==> config.mk <==
export PLATFORM = ihp-sg13g2
export DESIGN_NAME = hazard_control_unit
export DESIGN_NICKNAME = d
export VERILOG_FILES = /design/src/rtl/regfilemux.sv /design/src/rtl/hazard_control_unit.sv
export SDC_FILE = /design/constraint.sdc
export NUM_CORES = 1
export LEC_CHECK = 0
export BUFFER_PORTS_ARGS = -buffer_cell sg13g2_buf_4
export CORE_MARGIN = 24
export CORE_UTILIZATION = 43
export CTS_CLUSTER_SIZE = 6
export DETAILED_ROUTE_END_ITERATION = 16
export PLACE_DENSITY = 0.69
export RECOVER_POWER = 100
export SYNTH_ARGS = -nofsm -noshare
export SYNTH_HDL_FRONTEND = slang
export SYNTH_SLANG_ARGS = --single-unit
==> constraint.sdc <==
create_clock -name clk -period 2.26 [get_ports clk]
set_clock_uncertainty 0.1 [all_clocks]
set_input_delay 0.452 -clock clk [delete_from_list [all_inputs] [get_ports clk]]
set_output_delay 0.452 -clock clk [all_outputs]
set_load 0.02 [all_outputs]
==> src/rtl/regfilemux.sv <==
// Writeback-select encoding shared by the decode and hazard logic.
package regfilemux;

   typedef enum logic [3:0] {
      alu_out  = 4'd0,
      br_en    = 4'd1,
      u_imm    = 4'd2,
      lw       = 4'd3,
      pc_plus4 = 4'd4,
      lb       = 4'd5,
      lbu      = 4'd6,
      lh       = 4'd7,
      lhu      = 4'd8
   } regfilemux_sel_t;

endpackage : regfilemux

==> src/rtl/hazard_control_unit.sv <==
// Pipeline control for the five-stage RV32I core: freezes on memory waits,
// inserts a single load-use bubble, squashes wrong-path work on taken
// branches, and keeps performance counters for the debug path.
module hazard_control_unit
   import regfilemux::*;
#(
   parameter int unsigned CNT_W = 32,
   parameter int unsigned EPI_W = 16
) (
   input  logic                  clk,
   input  logic                  rst,
   input  logic [4:0]            id_rs1,
   input  logic [4:0]            id_rs2,
   input  logic                  id_uses_rs1,
   input  logic                  id_uses_rs2,
   input  logic [4:0]            id_ex_rd,
   input  regfilemux_sel_t       id_ex_regfile_sel,
   input  logic                  ex_br_taken,
   input  logic                  imem_req,
   input  logic                  imem_resp,
   input  logic                  dmem_req,
   input  logic                  dmem_resp,
   input  logic                  perf_clr,
   output logic                  load_pc,
   output logic                  load_if_id,
   output logic                  load_id_ex,
   output logic                  load_ex_mem,
   output logic                  load_mem_wb,
   output logic                  flush_if_id,
   output logic                  bubble_id_ex,
   output logic [CNT_W-1:0]      cycle_cnt,
   output logic [CNT_W-1:0]      mem_stall_cnt,
   output logic [CNT_W-1:0]      lu_bubble_cnt,
   output logic [CNT_W-1:0]      flush_cnt,
   output logic [EPI_W-1:0]      stall_episodes
);

   typedef enum logic {
      RUN    = 1'b0,
      MSTALL = 1'b1
   } stall_state_t;

   stall_state_t     stall_q, stall_d;

   logic             mem_stall;
   logic             is_load;
   logic             rs1_match;
   logic             rs2_match;
   logic             lu_hazard;
   logic             take_flush;
   logic             take_bubble;
   logic             episode_start;

   logic [CNT_W-1:0] cycle_q,  cycle_d;
   logic [CNT_W-1:0] mstall_q, mstall_d;
   logic [CNT_W-1:0] lubub_q,  lubub_d;
   logic [CNT_W-1:0] flush_q,  flush_d;
   logic [EPI_W-1:0] epi_q,    epi_d;

   // Episode counter stops at all-ones instead of wrapping back to zero.
   function automatic logic [EPI_W-1:0] sat_inc(input logic [EPI_W-1:0] v);
      logic [EPI_W-1:0] r;
      if (&v) begin
         r = v;
      end else begin
         r = v + EPI_W'(1);
      end
      return r;
   endfunction

   // Modulo increment for the free-running performance counters.
   function automatic logic [CNT_W-1:0] wrap_inc(input logic [CNT_W-1:0] v);
      return v + CNT_W'(1);
   endfunction

   // Hazard detection: memory waits and loads whose result ID needs now.
   always_comb begin
      mem_stall = (imem_req & ~imem_resp) | (dmem_req & ~dmem_resp);
      case (id_ex_regfile_sel)
         lw, lb, lbu, lh, lhu: is_load = 1'b1;
         default:              is_load = 1'b0;
      endcase
      rs1_match = id_uses_rs1 & (id_rs1 == id_ex_rd);
      rs2_match = id_uses_rs2 & (id_rs2 == id_ex_rd);
      lu_hazard = is_load & (id_ex_rd != 5'd0) & (rs1_match | rs2_match);
   end

   // Prioritised stage enables: memory freeze beats branch squash beats
   // load-use bubble; a branch squash makes any load-use conflict moot.
   always_comb begin
      load_pc      = 1'b1;
      load_if_id   = 1'b1;
      load_id_ex   = 1'b1;
      load_ex_mem  = 1'b1;
      load_mem_wb  = 1'b1;
      flush_if_id  = 1'b0;
      bubble_id_ex = 1'b0;
      take_flush   = 1'b0;
      take_bubble  = 1'b0;
      if (mem_stall) begin
         load_pc     = 1'b0;
         load_if_id  = 1'b0;
         load_id_ex  = 1'b0;
         load_ex_mem = 1'b0;
         load_mem_wb = 1'b0;
      end else if (ex_br_taken) begin
         flush_if_id  = 1'b1;
         bubble_id_ex = 1'b1;
         take_flush   = 1'b1;
      end else if (lu_hazard) begin
         load_pc      = 1'b0;
         load_if_id   = 1'b0;
         bubble_id_ex = 1'b1;
         take_bubble  = 1'b1;
      end
   end

   // Stall-tracking state register.
   always_ff @(posedge clk or negedge rst) begin
      if (!rst) begin
         stall_q <= RUN;
      end else begin
         stall_q <= stall_d;
      end
   end

   // Next stall state; an episode begins on the first stalled cycle only.
   always_comb begin
      stall_d       = stall_q;
      episode_start = 1'b0;
      case (stall_q)
         RUN: begin
            if (mem_stall) begin
               stall_d       = MSTALL;
               episode_start = 1'b1;
            end
         end
         MSTALL: begin
            if (!mem_stall) begin
               stall_d = RUN;
            end
         end
         default: stall_d = RUN;
      endcase
   end

   // Counter next values; a clear request overrides every increment.
   always_comb begin
      cycle_d  = cycle_q;
      mstall_d = mstall_q;
      lubub_d  = lubub_q;
      flush_d  = flush_q;
      epi_d    = epi_q;
      if (perf_clr) begin
         cycle_d  = '0;
         mstall_d = '0;
         lubub_d  = '0;
         flush_d  = '0;
         epi_d    = '0;
      end else begin
         cycle_d = wrap_inc(cycle_q);
         if (mem_stall) begin
            mstall_d = wrap_inc(mstall_q);
         end
         if (take_bubble) begin
            lubub_d = wrap_inc(lubub_q);
         end
         if (take_flush) begin
            flush_d = wrap_inc(flush_q);
         end
         if (episode_start) begin
            epi_d = sat_inc(epi_q);
         end
      end
   end

   // Performance counter registers.
   always_ff @(posedge clk or negedge rst) begin
      if (!rst) begin
         cycle_q  <= '0;
         mstall_q <= '0;
         lubub_q  <= '0;
         flush_q  <= '0;
         epi_q    <= '0;
      end else begin
         cycle_q  <= cycle_d;
         mstall_q <= mstall_d;
         lubub_q  <= lubub_d;
         flush_q  <= flush_d;
         epi_q    <= epi_d;
      end
   end

   assign cycle_cnt      = cycle_q;
   assign mem_stall_cnt  = mstall_q;
   assign lu_bubble_cnt  = lubub_q;
   assign flush_cnt      = flush_q;
   assign stall_episodes = epi_q;

endmodule : hazard_control_unit
After elaboration in Yosys (flattened, before gate mapping) --
Index checks and enable logic that the tools add are counted.
Cells by class: reductions and logical operators 8, eq/ne operators 8, bitwise gates (word level) 10, add/subtract/negate cells 5, multiplexer cells 24
Operators with widths (count):
- two-way mux 32 bit | 7
- adder 32 x 1 -> 32 bit, second input constant | 4
- two-way mux 16 bit | 3
- adder 16 x 1 -> 16 bit, second input constant | 1
- AND reduction 16 bit | 1
- two-way mux 1 bit | 14
- == test 4 x 3 -> 1 bit, second input constant | 3
- == test 5 bit | 2
- nonzero test 2 bit | 4
- AND 1 bit | 6
- nonzero test 5 bit | 1
- OR reduction 5 bit | 1
- == test 4 x 2 -> 1 bit, second input constant | 1
- == test 4 bit, second input constant | 1
- != test 2 bit, second input constant | 1
- inverter 1 bit | 2
- bitwise OR 1 bit | 2
- AND reduction 2 bit | 1
Word-level totals: output and inout port bits 151, logic and storage cells 61, bits in registers 145

Depth between registers and ports, before layout --
Gate-level depths: netlist (run 1).
depth in word-level cells 10, mapped depth 9, gate-level depth less buffers 7

Worst setup path before layout (run 1) --
OpenSTA, ideal clock, no wires.
path type input -> output, start point in id_ex_rd[3], end point out load_pc, data arrival time 1.471 ns, stages 8, setup slack 0.237 ns, path through nor4_1 > a21oi_1 > o21ai_1 > buf_2 > buf_1 > nor2_1 > nor2_1 > buf_1
On the way: longest elaborated chain between the ends 7
Ends and longest elaborated chain:
- from (decl) | RTL line hazard_control_unit.sv:16 | input logic [4:0] id_ex_rd,
- == test 5 bit (on tied branches) | RTL line hazard_control_unit.sv:83, hazard_control_unit.sv:84
- AND 1 bit (on tied branches) | RTL line hazard_control_unit.sv:83, hazard_control_unit.sv:84
- bitwise OR 1 bit | RTL line hazard_control_unit.sv:85 | lu_hazard = is_load & (id_ex_rd != 5'd0) & (rs1_match | rs2_match);
- AND 1 bit (*) | RTL line hazard_control_unit.sv:85
- two-way mux 1 bit (*) (3 in series)
- to (decl) | RTL line hazard_control_unit.sv:24 | output logic load_pc,
Every way passes the cells marked *; elsewhere a longest branch is shown, timed or not.

Worst setup path in the final report (run 1) --
start point reg lubub_q[8] (netlist: lu_bubble_cnt[8]), end point reg lubub_q[29] (netlist: lu_bubble_cnt[29])
On the way: longest elaborated chain between the ends 3
Ends and longest elaborated chain:
- from (decl) | RTL line hazard_control_unit.sv:56 | logic [CNT_W-1:0] lubub_q, lubub_d;
- from (signal assigned) | RTL line hazard_control_unit.sv:188 | lubub_q <= lubub_d;
- adder 32 x 1 -> 32 bit | RTL line hazard_control_unit.sv:73 | return v + CNT_W'(1);
- two-way mux 32 bit | RTL line hazard_control_unit.sv:165 | if (take_bubble) begin
- two-way mux 32 bit | RTL line hazard_control_unit.sv:154 | if (perf_clr) begin
No other way between the ends. The select of a mux whose other input is x is not followed. A chain may end at the register's enable or synchronous reset.

==> results.sh, run 1 <==
export IMPL_status="finished, violations left"
export IMPL_violations="fanout limit"
export IMPL_grt_pass1_wl_um=43900
export IMPL_rrSetupSlack_ps=250
export IMPL_hold_viol_final=0
export IMPL_antenna_cells=0
export IMPL_finalCriticalPeriod_ps=2010
export IMPL_cts_made_buffers=49
export IMPL_synthTopCellsByArea="dfrbpq_1 (52%), xnor2_1 (8.3%), nor2_1 (8.0%), xor2_1 (5.0%), nand3_1 (2.9%)"
export IMPL_io_buffer_count=179
export IMPL_synth_top_area_share_pct=52.0
export IMPL_cts_clk_slew_worst_paths_ps=30
export IMPL_p_switching_mw=1.06
export IMPL_internal_power_mw=5.68
export IMPL_clockBufferDepth=3
export IMPL_syn_avg_cell_area_um2=17.2
export IMPL_cts_root_buffer="buf_8"
export IMPL_ctsHoldBuffers=0
export IMPL_coreArea_um2=31000
export IMPL_startpoint_type="flop"
export IMPL_synth_seq_area_share_pct=52.0
export IMPL_drive_gt1_share_pct=7.35
export IMPL_syn_inst=793
export IMPL_r2r_cells=7
export IMPL_hp_class="flop to flop"
export IMPL_netlist_area_um2=13700
export IMPL_fmax_ghz=0.497
export IMPL_grt_max_degree=17
export IMPL_pwr_share_seq_pct=52.0
export IMPL_die_x_um=226
export IMPL_areaGrowthSynthToFinish_pct=22.7
export IMPL_cts_sinks=145
export IMPL_holdPathEnd="stall_episodes[9]"
export IMPL_rsz0062_at_grt="no"
export IMPL_cp_end_kind="flop"
export IMPL_cts_max_level=5
export IMPL_final_common_cell="buf_1"
export IMPL_hold_depth=2
export IMPL_slowest_delay_ps=350
export IMPL_nWellTaps=0
export IMPL_crit_buf_inv=1
export IMPL_drtAntennaViolNets=0
export IMPL_dp_hpwl_um=22200
export IMPL_layout_common_cells="buf_1 (218), nor2_1 (150), dfrbpq_1 (145)"
export IMPL_sw_frac_of_total_pct=15.7
export IMPL_antenna_found_initial=0
export IMPL_min_delay_start="stall_episodes[9]"
export IMPL_post_cts_repair_setup_buffers=0
export IMPL_nNetsFinal=1077
export IMPL_crit_arrival_ps=2160
export IMPL_grt_pass1_vias=6372
export IMPL_synth_fp_nets=822
export IMPL_slew_headroom_pct=76.7
export IMPL_critical_path_cell_chain="nand4_1 > nor4_1 > nand4_1 > buf_1 > nor4_1 > a21o_1 > a21oi_1"
export IMPL_post_cts_resized=0
export IMPL_wl_per_cell_um=26.7
export IMPL_slowest_stage="nand4_1"
export IMPL_worst_setup_path_type="flop to flop"
export IMPL_setup_tns_ps=0
export IMPL_gp_congestion=0.555
export IMPL_rows=46
export IMPL_wl_um=28300
export IMPL_fin_area_um2=16800
export IMPL_die_h_um=226
export IMPL_p_per_area_nw_per_um2=402
export IMPL_synth_cell_types=30
export IMPL_placed_area_um2=16400
export IMPL_p_clk_share_pct=45.1
export IMPL_cts_tree="done"
export IMPL_vias=6177
export IMPL_initial_core_util_pct=44.1
export IMPL_r2r_start="lu_bubble_cnt[8]"
export IMPL_drcViolationCount=0
export IMPL_slew_viol_final=0
export IMPL_ios=180
export IMPL_worst_slew_pin_transition_ps=583
export IMPL_peakVddDrop_uv=5500
export IMPL_maxCapViolations=0
export IMPL_setup_violations=0
export IMPL_viasPerCell=5.82
export IMPL_critPathTopFamily="simple AND/OR/NAND/NOR gates"
export IMPL_p_leak_nw=975
export IMPL_die_area_um2=51200
export IMPL_path_max_fanout=6
export IMPL_grt_overflow_total=0
export IMPL_drt_first_pass_iters=4
export IMPL_insertion_delay_ps=370
export IMPL_grt_total_usage_pct=7.38
export IMPL_yosys_warnings=1
export IMPL_comb_power_share_pct=2.9
export IMPL_yosys_area_top_type="dfrbpq_1"
export IMPL_rr_endpoint="lu_bubble_cnt[29]"
export IMPL_fin_crit_sh_pct=89.0
export IMPL_timing_hold_ws_ps=216
export IMPL_ys_ff_latch=145
export IMPL_synth_ff_type="dfrbpq_1"
export IMPL_drv_fanout=1
export IMPL_drt_initial_drc_count=262
export IMPL_cp_required_ps=2410
## metal layers
metal,track usage (%),up-vias,wire [µm]
Metal1,-,3309,-
Metal2,18.5,2818,15000
Metal3,11.7,50,12800
Metal4,0.0683,0,500
Metal5,0,-,0
## how the worst max path moves through the flow
stage | cells past startpoint | slack [ps] | endpoint | start
floorplan | 8 | 240 | load_pc | id_ex_rd[3]
global placement | 9 | 300 | lu_bubble_cnt[25] | dmem_resp
detailed placement | 9 | 280 | lu_bubble_cnt[20] | dmem_resp
CTS | 7 | 280 | load_if_id | dmem_resp
global route | 7 | 130 | lu_bubble_cnt[29] | lu_bubble_cnt[8]
finish | 7 | 250 | lu_bubble_cnt[29] | lu_bubble_cnt[8]
## cell usage after synthesis (3+ instances only)
cell type,n
inv_1,29
buf_4,3
a21o_1,6
nand2b_1,6
nand3_1,43
o21ai_1,14
nor3_1,18
buf_8,3
or3_1,8
nor4_1,25
nor2b_1,11
mux2_1,9
buf_1,28
a21oi_1,21
nor4_2,6
xor2_1,47
dfrbpq_1,145
and2_1,15
and4_1,14
nand2_1,52
or2_1,5
and3_1,6
buf_2,8
nor2_1,150
or4_1,6
nand4_1,33
xnor2_1,78
## tightest hold or removal path, stage by stage (launching register included)
cell	delay (ps)
dfrbpq_1	190
a21oi_1	50
nor3_1	40
## stage by stage
stage               power (mW)  setup WS, ps  cells  util (%)
floorplan                 3.62           237    793         -
global placement          3.75           304    997      52.8
detailed placement        3.75           278    997      52.8
CTS                       6.79           280   1061      58.0
global route              6.92           130   1061      54.1
finish                    6.74           248   1061      54.1
## power groups by stage
stage               clock [mW]  combinational [mW]  sequential [mW]
floorplan                    0              0.0797             3.54
global placement             0               0.214             3.53
detailed placement           0               0.215             3.53
CTS                       3.07               0.216             3.51
global route              3.20               0.217             3.51
finish                    3.04               0.194             3.51
## flip-flops by register name, indices dropped and copies added (netlist names)
signal,flops
mem_stall_cnt,32
cycle_cnt,32
stall_episodes,16
lu_bubble_cnt,32
flush_cnt,32
stall_q,1
## layout make-up
cell class / count / area [µm²]
Clock buffer: 49 / 1500
Fill cell: 1735 / 14200
Timing Repair Buffer: 246 / 1970
Sequential cell: 145 / 7100
Inverter: 29 / 158
Clock inverter: 15 / 81.6
Multi-Input combinational cell: 577 / 5950
## kinds of logic after synthesis
kind of cell / synth area share (%)
AND/OR/NAND/NOR: 26.6
flip-flops: 52.0
XOR/XNOR: 13.3
buffers and inverters: 4.01
AO/OA/AOI/OAI: 2.96
multiplexers: 1.20
Note: power is estimated with default switching activity, not from simulation.
==> run 2: changes to the inputs <==
--- a/config.mk
+++ b/config.mk
@@ -7,10 +7,10 @@
 export LEC_CHECK = 0
 export BUFFER_PORTS_ARGS = -buffer_cell sg13g2_buf_4
 export CORE_MARGIN = 24
-export CORE_UTILIZATION = 43
+export CORE_UTILIZATION = 30
 export CTS_CLUSTER_SIZE = 6
 export DETAILED_ROUTE_END_ITERATION = 16
-export PLACE_DENSITY = 0.69
+export PLACE_DENSITY = 0.52
 export RECOVER_POWER = 100
 export SYNTH_ARGS = -nofsm -noshare
 export SYNTH_HDL_FRONTEND = slang
==> run 2 against run 1 <==
The flow still finishes with violations (fanout limit). Sequential power barely moved. Die area up 33%. Final area grew 0.12%. Core utilization is 16 points lower. Register-to-register slack gained 50 ps. Combinational power up 3%. Clock power is 2% higher. Flip-flop and latch count did not move. Count of clock-buffer cells in the layout stayed put. Worst hold slack got worse by 1.6 ps. Via count is 0.18% lower. Total power grew 0.82%. Critical path type is now primary input to output pin. Critical endpoint is now load_pc. Largest power group unchanged.
==> results.sh, run 2 (synthesis results as in run 1) <==
export IMPL_status="finished, violations left"
export IMPL_violations="fanout limit"
export IMPL_cts_clk_slew_worst_paths_ps=20
export IMPL_areaGrowthSynthToFinish_pct=22.9
export IMPL_worst_slew_pin_transition_ps=592
export IMPL_io_buffer_count=179
export IMPL_grt_total_usage_pct=6.00
export IMPL_p_per_area_nw_per_um2=405
export IMPL_drv_fanout=1
export IMPL_die_x_um=261
export IMPL_nNetsFinal=1078
export IMPL_critPathTopFamily="buffers and inverters"
export IMPL_slew_viol_final=0
export IMPL_grt_overflow_total=0
export IMPL_antenna_cells=0
export IMPL_internal_power_mw=5.68
export IMPL_sw_frac_of_total_pct=16.4
export IMPL_cp_required_ps=1710
export IMPL_fin_cells=1062
export IMPL_drt_initial_drc_count=221
export IMPL_ios=180
export IMPL_die_h_um=261
export IMPL_clockBufferDepth=3
export IMPL_die_area_um2=68300
export IMPL_slew_headroom_pct=76.4
export IMPL_crit_arrival_ps=1470
export IMPL_post_cts_repair_setup_buffers=0
export IMPL_post_place_cells=998
export IMPL_dr_wl_metal3_um=14600
export IMPL_critical_path_cell_chain="buf_1 > xor2_1 > nor4_1 > a22oi_1 > buf_1 > nor2_1 > nor2_1 > buf_1"
export IMPL_timing_hold_ws_ps=214
export IMPL_rows=55
export IMPL_cts_made_buffers=49
export IMPL_post_cts_resized=0
export IMPL_initial_core_util_pct=30.8
export IMPL_peakVddDrop_uv=4490
export IMPL_hp_class="flop to flop"
export IMPL_p_clk_share_pct=45.5
export IMPL_fin_crit_sh_pct=89.6
export IMPL_pwr_share_seq_pct=51.6
export IMPL_vias=6166
export IMPL_p_leak_nw=1780
export IMPL_maxCapViolations=0
export IMPL_p_total_mw=6.79
export IMPL_cts_root_buffer="buf_8"
export IMPL_metal2Wirelength_um=16300
export IMPL_grt_pass1_vias=6620
export IMPL_wl_per_cell_um=29.2
export IMPL_comb_power_share_pct=2.9
export IMPL_viasPerCell=5.81
export IMPL_grt_max_degree=17
export IMPL_ctsHoldBuffers=0
export IMPL_insertion_delay_ps=370
export IMPL_wl_um=31000
export IMPL_dp_hpwl_um=24500
export IMPL_crit_buf_inv=3
export IMPL_drtAntennaViolNets=0
export IMPL_cts_sinks=145
export IMPL_p_switching_mw=1.11
export IMPL_cts_max_level=5
export IMPL_hold_viol_final=0
export IMPL_startpoint_type="primary input"
export IMPL_worst_setup_path_type="primary input to output pin"
export IMPL_antenna_found_initial=0
export IMPL_dr_wl_metal4_um=180
export IMPL_rsz0062_at_grt="no"
export IMPL_cts_tree="done"
export IMPL_setup_violations=0
export IMPL_cp_end_kind="output pin"
export IMPL_slowest_delay_ps=190
export IMPL_coreArea_um2=44300
export IMPL_drt_first_pass_iters=4
export IMPL_setup_tns_ps=0
export IMPL_path_max_fanout=5
export IMPL_final_common_cell="buf_1"
export IMPL_cp_common_cell="buf_1"
export IMPL_grt_pass1_wl_um=47700
export IMPL_drive_gt1_share_pct=7.16
export IMPL_n_fill_cell=2900
export IMPL_gp_congestion=0.543
export IMPL_drcViolationCount=0
export IMPL_nWellTaps=0
export IMPL_fmax_ghz=0.494
export IMPL_slowest_stage="nor4_1"
export IMPL_layout_common_cells="buf_1 (220), nor2_1 (150), dfrbpq_1 (145)"
export IMPL_finalCriticalPeriod_ps=2020
==> run 2: final cells by class <==
| cell class | instances | area [µm²] | share of cell area (%) |
|---|---|---|---|
| flip-flops and latches | 145 | 7100 | 42.3 |
| clock buffers | 49 | 1500 | 8.96 |
| clock inverters | 15 | 81.6 | 0.486 |
| repair buffers | 247 | 1990 | 11.9 |
| multi-input cells | 577 | 5950 | 35.4 |
| inverters | 29 | 158 | 0.940 |
==> run 2: metrics by stage <==
step	util [%]	cell area, µm²	setup slack, ps
global route	37.9	16800	96.7
finish	37.9	16800	236
detailed placement	37.0	16400	245
floorplan	-	13700	237
CTS	40.6	18000	289
global placement	37.0	16400	296
==> run 2: worst min-delay path, cell delays in order (launching register included) <==
cell      delay, ps
dfrbpq_1        180
o21ai_1          40
a21oi_1          50
==> run 2: power by group through the flow <==
| stage | combinational (mW) | sequential (mW) | clock, mW |
|---|---|---|---|
| 3_3_place_gp | 0.223 | 3.53 | 0 |
| 6_report | 0.199 | 3.50 | 3.09 |
| 5_1_grt | 0.224 | 3.50 | 3.27 |
| 3_5_place_dp | 0.224 | 3.53 | 0 |
| 4_1_cts | 0.225 | 3.50 | 3.14 |
| 2_1_floorplan | 0.0797 | 3.54 | 0 |
==> run 2: worst paths after layout <==
check	end	cells after the start	from	slack [ps]
max	load_pc	8	id_ex_rd[0]	240
min	lu_bubble_cnt[31]	2	lu_bubble_cnt[31]	210
max reg2reg	lu_bubble_cnt[29]	6	lu_bubble_cnt[7]	300
min reg2reg	lu_bubble_cnt[31]	2	lu_bubble_cnt[31]	210
max in group asynchronous	flush_cnt[14]	4	rst	940
min in group asynchronous	lu_bubble_cnt[31]	1	rst	320
==> run 2: metal layers <==
layer   track usage [%]  share of wire [%]
Metal5                0                  0
Metal4                0               0.58
Metal3             10.2                 47
Metal2             14.2                 52
